## src/rtl/fetch_stage.sv

```systemverilog
// IF stage of the RV32I pipeline: owns the PC, fetches from combinational imem and fills IF/ID.
// Optional performance counters (fetch/stall/flush) are enabled with `define FETCH_PERF_CNT_EN.
module fetch_stage #(
    parameter logic [31:0] RESET_PC  = 32'h0000_0000,
    parameter logic [31:0] NOP_INSTR = 32'h0000_0013,
    parameter int          CNT_W     = 32
) (
    input  logic              clk,
    input  logic              rst_n,
    input  logic              stall_i,
    input  logic              redirect_i,
    input  logic [31:0]       redirect_target_i,
    output logic [31:0]       imem_addr_o,
    input  logic [31:0]       imem_instr_i,
    output logic [31:0]       if_id_pc_o,
    output logic [31:0]       if_id_pc4_o,
    output logic [31:0]       if_id_instr_o,
    output logic              if_id_valid_o,
    output logic              misalign_o
`ifdef FETCH_PERF_CNT_EN
    ,
    output logic [CNT_W-1:0]  perf_fetch_o,
    output logic [CNT_W-1:0]  perf_stall_o,
    output logic [CNT_W-1:0]  perf_flush_o
`endif
);

    // Only the word index is stored, so pc[1:0] is zero by construction.
    logic [29:0] pc_word;
    logic [31:0] pc_plus4;

    assign imem_addr_o = {pc_word, 2'b00};
    assign pc_plus4    = {pc_word + 30'd1, 2'b00};

    always_ff @(posedge clk or negedge rst_n) begin
        if (!rst_n) begin
            pc_word       <= RESET_PC[31:2];
            if_id_pc_o    <= 32'h0;
            if_id_pc4_o   <= 32'h0;
            if_id_instr_o <= NOP_INSTR;
            if_id_valid_o <= 1'b0;
            misalign_o    <= 1'b0;
        end else if (redirect_i) begin
            // Redirect beats stall: the stalled fetch is younger than the branch.
            pc_word       <= redirect_target_i[31:2];
            if_id_instr_o <= NOP_INSTR;
            if_id_valid_o <= 1'b0;
            misalign_o    <= |redirect_target_i[1:0];
        end else if (stall_i) begin
            misalign_o    <= 1'b0;
        end else begin
            pc_word       <= pc_word + 30'd1;
            if_id_pc_o    <= imem_addr_o;
            if_id_pc4_o   <= pc_plus4;
            if_id_instr_o <= imem_instr_i;
            if_id_valid_o <= 1'b1;
            misalign_o    <= 1'b0;
        end
    end

`ifdef FETCH_PERF_CNT_EN
    // Saturating event counters; they stick at all-ones rather than wrap.
    always_ff @(posedge clk or negedge rst_n) begin
        if (!rst_n) begin
            perf_fetch_o <= '0;
            perf_stall_o <= '0;
            perf_flush_o <= '0;
        end else if (redirect_i) begin
            if (perf_flush_o != '1) perf_flush_o <= perf_flush_o + CNT_W'(1);
        end else if (stall_i) begin
            if (perf_stall_o != '1) perf_stall_o <= perf_stall_o + CNT_W'(1);
        end else begin
            if (perf_fetch_o != '1) perf_fetch_o <= perf_fetch_o + CNT_W'(1);
        end
    end
`endif

endmodule

```

## config.mk

```make
export PLATFORM = ihp-sg13g2
export DESIGN_NAME = fetch_stage
export DESIGN_NICKNAME = d
export VERILOG_FILES = /design/src/rtl/fetch_stage.sv
export SDC_FILE = /design/constraint.sdc
export NUM_CORES = 1
export LEC_CHECK = 0
export BUFFER_PORTS_ARGS = -buffer_cell sg13g2_buf_2
export CAP_MARGIN = 20
export CORE_UTILIZATION = 30
export DETAILED_ROUTE_END_ITERATION = 8
export HOLD_SLACK_MARGIN = 0.05
export MAX_ROUTING_LAYER = Metal4
export PLACE_DENSITY_LB_ADDON = 0.3
export SLEW_MARGIN = 30
export SYNTH_ARGS = -nofsm -noshare
export SYNTH_HDL_FRONTEND = slang
export SYNTH_SLANG_ARGS = --single-unit
```

## constraint.sdc

```tcl
create_clock -name clk -period 1.6 [get_ports clk]
set_clock_uncertainty 0.1 [all_clocks]
set_input_delay 0.4 -clock clk [delete_from_list [all_inputs] [get_ports clk]]
set_output_delay 0.4 -clock clk [all_outputs]
set_load 0.01 [all_outputs]
```

## ihp-sg13g2_excerpts/config.mk

```make
# Some lines of ihp-sg13g2/config.mk
# The design's config.mk overrides what is set with ?=.
export DONT_USE_CELLS += \
sg13g2_lgcp_1 \
sg13g2_sighold \
sg13g2_slgcp_1 \
sg13g2_dfrbp_2
export IO_PLACER_V ?= Metal2
export IO_PLACER_H ?= Metal3
export MIN_ROUTING_LAYER    ?= Metal2
export MAX_ROUTING_LAYER    ?= Metal5
```

## ihp-sg13g2_excerpts/tech.lef

```lef
# Some lines of ihp-sg13g2/lef/sg13g2_tech.lef
LAYER Metal1
  TYPE ROUTING ;
  DIRECTION HORIZONTAL ;
  PITCH 0.42 ;
  WIDTH 0.16 ;
END Metal1
LAYER Metal2
  TYPE ROUTING ;
  DIRECTION VERTICAL ;
  PITCH 0.48 ;
  WIDTH 0.20 ;
END Metal2
LAYER Metal3
  TYPE ROUTING ;
  DIRECTION HORIZONTAL ;
  PITCH 0.42 ;
  WIDTH 0.20 ;
END Metal3
LAYER Metal4
  TYPE ROUTING ;
  DIRECTION VERTICAL ;
  PITCH 0.48 ;
  WIDTH 0.20 ;
END Metal4
LAYER Metal5
  TYPE ROUTING ;
  DIRECTION HORIZONTAL ;
  PITCH 0.42 ;
  WIDTH 0.20 ;
END Metal5
# Some lines of ihp-sg13g2/lef/sg13g2_stdcell.lef
SITE CoreSite
  CLASS CORE ;
  SIZE 0.48 BY 3.78 ;
END CoreSite
```

## ihp-sg13g2_excerpts/setRC.tcl

```tcl
# Some lines of ihp-sg13g2/setRC.tcl
# Resistance in kohm and capacitance in pF, per um of wire. Final timing uses extracted values instead.
set_layer_rc -layer Metal2 -resistance 2.53519E-03 -capacitance 1.69121E-04
set_layer_rc -layer Metal3 -resistance 1.54329E-03 -capacitance 1.82832E-04
set_layer_rc -layer Metal4 -resistance 6.31424E-04 -capacitance 1.66454E-04
set_layer_rc -layer Metal5 -resistance 6.84051E-04 -capacitance 8.57431E-05
set_wire_rc -signal -resistance 2.07259E-03 -capacitance 1.73072E-04
set_wire_rc -clock -resistance 2.48603E-03 -capacitance 1.44812E-04
```

## ihp-sg13g2_excerpts/cells.lib

```liberty
/* An excerpt, not the whole library; the values are those that the flow read. Cells: for some kinds
   of gate, the type with the most instances after synthesis. Some cells of the worst setup path
   after layout are included. Some of that path's arcs have their delay table, with only the index
   points near the path's slews and loads. Further tables are examples, with their first few index
   points only. Everything else is left out. */
/* ihp-sg13g2/lib/sg13g2_stdcell_typ_1p20V_25C.lib */
library (sg13g2_stdcell_typ_1p20V_25C) {
  delay_model : table_lookup;
  capacitive_load_unit (1,pf);
  leakage_power_unit : "1pW";
  time_unit : "1ns";
  voltage_unit : "1V";
  input_threshold_pct_fall : 50;
  input_threshold_pct_rise : 50;
  nom_temperature : 25;
  nom_voltage : 1.2;
  output_threshold_pct_fall : 50;
  output_threshold_pct_rise : 50;
  slew_lower_threshold_pct_fall : 20;
  slew_lower_threshold_pct_rise : 20;
  slew_upper_threshold_pct_fall : 80;
  slew_upper_threshold_pct_rise : 80;
  operating_conditions (sg13g2_stdcell_typ_1p20V_25C) {
    process : 1;
    temperature : 25;
    voltage : 1.2;
  }
  lu_table_template (TIMING_DELAY_7x7ds1) {
    variable_1 : input_net_transition;
    variable_2 : total_output_net_capacitance;
  }
  power_lut_template (passive_POWER_7x1ds1) {
    variable_1 : input_transition_time;
  }
  cell (sg13g2_a21oi_1) {
    area : 9.072;
    cell_leakage_power : 114.477;
    pin (Y) {
      direction : "output";
      function : "!((A1*A2)+B1)";
    }
    pin (A1) {
      direction : "input";
      capacitance : 0.00301392;
      rise_capacitance : 0.00298592;
      fall_capacitance : 0.00304192;
    }
    pin (A2) {
      direction : "input";
      capacitance : 0.00304949;
      rise_capacitance : 0.00309582;
      fall_capacitance : 0.00300316;
    }
    pin (B1) {
      direction : "input";
      capacitance : 0.00287829;
      rise_capacitance : 0.0029488;
      fall_capacitance : 0.00280779;
    }
  }
  cell (sg13g2_buf_1) {
    area : 7.2576;
    pin (X) {
      direction : "output";
      function : "A";
      timing () {
        related_pin : "A";
        timing_sense : positive_unate;
        timing_type : combinational;
        cell_rise (TIMING_DELAY_7x7ds1) {
          index_1 ("0.0186, 0.0966, 0.174");
          index_2 ("0.001, 0.0234");
          values ( \
            "0.0497009, 0.115315", \
            "0.0829743, 0.149228", \
            "0.103788, 0.170779" \
          );
        }
      }
    }
    pin (A) {
      direction : "input";
      capacitance : 0.00226339;
      rise_capacitance : 0.00229273;
      fall_capacitance : 0.00223405;
    }
  }
  cell (sg13g2_buf_2) {
    area : 9.072;
    pin (X) {
      direction : "output";
      function : "A";
      timing () {
        related_pin : "A";
        timing_sense : positive_unate;
        timing_type : combinational;
        cell_rise (TIMING_DELAY_7x7ds1) {
          index_1 ("0.0186, 0.0966, 0.174");
          index_2 ("0.001, 0.0468, 0.078");
          values ( \
            "0.0560683, 0.126202, 0.169967", \
            "0.0935084, 0.164723, 0.20844", \
            "0.117733, 0.190429, 0.234213" \
          );
        }
      }
    }
    pin (A) {
      direction : "input";
      capacitance : 0.00261926;
      rise_capacitance : 0.002663;
      fall_capacitance : 0.00257552;
    }
  }
  cell (sg13g2_dfrbpq_1) {
    area : 48.9888;
    cell_leakage_power : 510.516;
    pin (Q) {
      direction : "output";
      function : "IQ";
      timing () {
        related_pin : "CLK";
        timing_sense : non_unate;
        timing_type : rising_edge;
        cell_rise (TIMING_DELAY_7x7ds1) {
          index_1 ("0.0186, 0.0966");
          index_2 ("0.001, 0.0234");
          values ( \
            "0.156312, 0.221556", \
            "0.193883, 0.259702" \
          );
        }
      }
    }
    pin (CLK) {
      direction : "input";
      capacitance : 0.00276968;
      rise_capacitance : 0.00296935;
      fall_capacitance : 0.00253673;
      internal_power () {
        rise_power (passive_POWER_7x1ds1) {
          index_1 ("0.0186, 0.0966");
          values ( \
            "0.0110468, 0.0106605" \
          );
        }
      }
    }
    pin (D) {
      direction : "input";
      capacitance : 0.00141962;
      rise_capacitance : 0.00140953;
      fall_capacitance : 0.00142972;
    }
    pin (RESET_B) {
      direction : "input";
      capacitance : 0.00508666;
      rise_capacitance : 0.00509659;
      fall_capacitance : 0.00507838;
    }
    ff (IQ,IQN) {
      clear : "RESET_B'";
      clocked_on : "CLK";
      next_state : "D";
    }
  }
  cell (sg13g2_nand2_1) {
    area : 7.2576;
    cell_leakage_power : 81.2456;
    pin (Y) {
      direction : "output";
      function : "!(A*B)";
    }
    pin (A) {
      direction : "input";
      capacitance : 0.00288593;
      rise_capacitance : 0.00292764;
      fall_capacitance : 0.00284422;
    }
    pin (B) {
      direction : "input";
      capacitance : 0.00297812;
      rise_capacitance : 0.00309603;
      fall_capacitance : 0.0028602;
    }
  }
}
```

### Word level (Yosys, flattened, before mapping)

Cells that the tools add are included.

* flip-flop bits (word level): 124
* latch bits: 0
* memories: 0
* bits of input ports: 68
* bits in writable memories: 0
* logic and storage cells: 19
* output and inout bits: 130
* bits in read-only memories: 0

* magnitude comparators: 0
* multiply operators: 0
* reductions and logical operators: 2
* $add $sub $neg: 1
* muxes and demuxes: 7
* div/mod/pow operators: 0
* bitwise operators: 2
* shifts and indexed selects: 0
* eq/ne operators: 1

Operators by type and width (count)
* 2-to-1 mux 32 bit: 2
* 2-to-1 mux 30 bit: 2
* adder 30 x 1 -> 30 bit, second input constant: 1
* 2-to-1 mux 1 bit: 3
* != test 2 x 1 -> 1 bit, second input constant: 1
* inverter 1 bit: 2
* AND reduction 2 bit: 1
* OR reduction 2 bit: 1

### Longest topological paths before layout

* word-level depth: 3
* depth in mapped cells: 9
* gate-level depth less buffers: 5

### Worst setup path before layout

No wires, ideal clock.

* path type: in2reg
* start: in stall_i
* end: reg pc_word[25]
* cell stages on the path: 5
* setup slack: 230 ps
* setup time: 128 ps
* path buffers: 1
* data required time: 1372 ps
* arrival: 1142 ps
* path through: buf_1 -> nor4_2 -> nand4_1 -> xor2_1 -> o21ai_1

* longest elaborated chain between the ends: 1

Ends and longest elaborated chain
* start, declared: line 10 `input logic stall_i,`
* != test 2 x 1 -> 1 bit (no line)
* end signal, assigned: line 37 `pc_word <= RESET_PC[31:2];`
* end signal, assigned: line 45 `pc_word <= redirect_target_i[31:2];`
* end signal, assigned: line 52 `pc_word <= pc_word + 30'd1;`
* end, declared: line 29 `logic [29:0] pc_word;`

No other way between the ends.
A chain may end at the register's enable or synchronous reset.

### Worst setup path after layout

* start: reg pc_word[15]
* end: out imem_addr_o[17]

RTL lines
* end, declared: line 13 `output logic [31:0] imem_addr_o,`

No word-level cell between the ends.

### Use of the excerpt's cells after synthesis

Cells by type
* dfrbpq_1: count 124, area of all instances 6074.6 sq um
* nand2_1: count 101, area of all instances 733.0 sq um
* a21oi_1: count 62, area of all instances 562.5 sq um
* buf_1: count 42, area of all instances 304.8 sq um
* buf_2: count 6, area of all instances 54.4 sq um
* other types (23): count 255, area of all instances 3033.7 sq um
* all cells: count 590, area of all instances 10763.0 sq um

### Slew, load and delay along the final worst setup path

With extracted wires. A load is pins plus wire; the timer also models wire resistance, so a delay can differ from the table's value at that load.

* path type: reg2out
* launch clock arrival: 0.3643 ns

Arc by arc
* dfrbpq_1: arc CLK->Q, edges rise->rise, input wire delay 0.0000 ns, slew at the input 0.0234 ns, load capacitance 0.0137 pF, arc delay 0.1954 ns, arrival at the output 0.5597 ns
* buf_1: arc A->X, edges rise->rise, input wire delay 0.0002 ns, slew at the input 0.0641 ns, load capacitance 0.0187 pF, arc delay 0.1210 ns, arrival at the output 0.6809 ns
* buf_2: arc A->X, edges rise->rise, input wire delay 0.0002 ns, slew at the input 0.0841 ns, load capacitance 0.0596 pF, arc delay 0.1753 ns, arrival at the output 0.8564 ns
* buf_2: arc A->X, edges rise->rise, input wire delay 0.0023 ns, slew at the input 0.1276 ns, load capacitance 0.0133 pF, arc delay 0.1225 ns, arrival at the output 0.9812 ns

* arrival: 0.9814 ns
* data required time: 1.1000 ns
* setup slack: 0.1186 ns

==> metrics.txt <==
routed vias 4909; Max-slew headroom 82.8%; dpl hpwl around 21 mm; Die Wd 224 um; Well Taps 0; sequential fraction of design power 47.8%; Finished Core Util 41.2%; Sw Ratio a little under a fifth; clock power share 42.0%; clock-pin slew on the worst setup and hold paths around 0.020 ns; IO buf count 191; io pins 198; Sink Count 124; first-pass GRT wire length 39.1 mm; Synth Instances slightly below 600; Avg Vias per Cell 5.48; RSZ-0062 raised after global routing false; Fmax just under 700 MHz; Least-Margin Pin Slew 0.431 ns; failing checks max-fanout violations; CTS tree done; CP Class register to primary output; Crit Path Max Fanout 8; Die H 224 um; initial antenna violation count 0; register area share after synthesis 56.4%; Avg Cell Area, Syn 18.2 um2; worst vdd ir 9.36 mV; pin count of the biggest net entering global routing 17; Routed WL 26.2 mm; worst-skew pair later-pin latency 0.37 ns; vias in the first global route roughly 5.4k; residual DRC count 0; Synth top area share 56.4%; routability congestion estimate 0.724; CP Data Arrival Time slightly below 1 ns; CP Launch Type register; TritonRoute pass-1 iters 4; YS warnings 1; Global Route Usage Sum 9.54%; synth unique cells 28; Internal Dissipation between 8 and 9 mW; 1st-iter DRT viols 171; setup violators final 0; Lkg Pwr 1380 nW; Slew Limit Fails 0; power per cell area 684 nW/um2; post-synth top area cell dfrbpq_1; H-tree levels 5; Filler cells around 2.2k; per-cell routed wire length 29.2 um; max-fanout violation count 1; Core Footprint approximately 35000 um2; gr ovfl total 0; ANT cells 0; final hold vios 0; post-route minimum period 1.48 ns; run status complete, but fails checks; die area 50400 um2; Num CTS Buffers 49; setup TNS 0 ns; synthesized cell area about 11000 um2; Initial Util 30.7%; worst hold path class input pin to register; NumNets Final between 900 and 1k; Hold Slack 0.100 ns; CP Capture Type primary output; clock root buffer buf_8; period utilization 92.6%; Max Buffers Root-to-Sink 3; Layout area overhead 34.1%; largest cells by area after synthesis dfrbpq_1 (56%), nand2_1 (6.8%), mux2_1 (5.6%); maxcap violations 0; Net Sw Power 1.83 mW; Critical Path RT approximately 1.1 ns; post-synthesis register bit count around 120; DRT antenna net count 0; Comb power frac roughly 10%; layout cell share with drive strength beyond 1 about 29%; Rows 49
[placed cells by master, fill, tap and decap left out, types with 3 or more instances in the layout]
cell type	n
buf_2	200
dfrbpq_1	124
nand2_1	101
buf_1	101
a21oi_1	62
nor2_1	47
buf_8	39
xnor2_1	37
mux2_1	33
o21ai_1	29
xor2_1	22
inv_1	16
buf_16	16
nand3_1	11
nand4_1	10
nor4_1	10
nor3_1	10
tielo	6
and2_1	4
and4_1	3
or2_1	3
nor2b_1	3
[power by group through the flow]
stage | clock network, mW | registers (mW) | logic [mW]
floorplan | 0 | 4.83 | 0.404
global placement | 0 | 4.75 | 1.02
detailed placement | 0 | 4.75 | 1.02
CTS | 4.22 | 4.73 | 1.03
global route | 4.38 | 4.75 | 1.10
finish | 4.15 | 4.72 | 1.00
[flip-flops by register name, indices dropped and copies added (netlist names)]
| name | count |
|---|---|
| if_id_instr_o | 32 |
| if_id_pc4_o | 30 |
| if_id_pc_o | 30 |
| if_id_valid_o | 1 |
| misalign_o | 1 |
| pc_word | 30 |
[through the flow]
step	setup WS, ns	total power [mW]	instances	cell area (um2)
detailed placement	0.0179	5.77	842	12900
global placement	0.00773	5.77	842	12900
global route	0.0106	10.2	896	14400
floorplan	0.230	5.23	595	10800
CTS	0.0654	9.97	895	14400
finish	0.119	9.88	896	14400
[synth_stat cells]
cell and instances:
xor2_1 22, nor2b_1 3, xnor2_1 37, inv_1 12
nand2_1 101, mux2_1 33, nor2_1 47, o21ai_1 29
and2_1 4, nor4_1 11, dfrbpq_1 124, tielo 1
nand2b_1 1, a21oi_1 62, nor4_2 1, nor3_1 10
and3_1 1, or4_1 1, buf_1 42, buf_2 6
nand4_1 10, buf_8 8, nand3_1 11, and4_1 3
buf_4 5, or2_1 3, or3_1 1, nor3_2 1
[cell type report]
| type | count | area [um2] | area share (%) |
|---|---|---|---|
| clock inverters | 4 | 21.8 | 0.151 |
| multi-input cells | 392 | 4010 | 27.8 |
| tie cells | 6 | 43.5 | 0.302 |
| repair buffers | 309 | 2720 | 18.8 |
| clock buffers | 49 | 1500 | 10.4 |
| flip-flops and latches | 124 | 6070 | 42.1 |
| inverters | 12 | 65.3 | 0.453 |
[logic make-up (layout without fill, tap and decap cells)]
kind of cell,count (synthesis),in the layout,synth area share (%)
simple gates,209,209,15.9
flops,124,124,56.4
compound gates,91,91,7.67
buf+inv,73,374,6.37
xor+xnor,59,59,7.96
mux,33,33,5.56
other cells,1,6,0.0674
[routing by layer]
| layer | routed length (um) | track usage (%) | part of all wire [%] |
|---|---|---|---|
| Metal2 | 12700 | 15.3 | 48 |
| Metal5 | 0 | - | 0 |
| Metal4 | 267 | 0.0347 | 1.0 |
| Metal3 | 13200 | 12.5 | 51 |
[worst max-delay path: stages (launching register included)]
cell and delay (ns):
dfrbpq_1 0.20, buf_1 0.12, buf_2 0.18, buf_2 0.12
[final timing paths]
| path | cells past startpoint | slack [ns] | startpoint | endpoint |
|---|---|---|---|---|
| min | 3 | 0.10 | redirect_target_i[13] | pc_word[11] |
| min reg2reg | 2 | 0.19 | if_id_pc4_o[2] | if_id_pc4_o[2] |
| max in group asynchronous | 3 | 0.71 | rst_n | if_id_pc_o[21] |
| max reg2reg | 7 | 0.14 | pc_word[10] | pc_word[24] |
| min in group asynchronous | 2 | 0.28 | rst_n | pc_word[7] |
| max | 3 | 0.12 | pc_word[15] | imem_addr_o[17] |
[timing repair]
item,4_1_cts,5_1_grt
hold buffers,0,0
setup buffers,0,1
resized for setup,0,1
endpoints found under the setup margin,0,4
hold endpoints to repair,0,0
(Power assumes the default switching activity.)
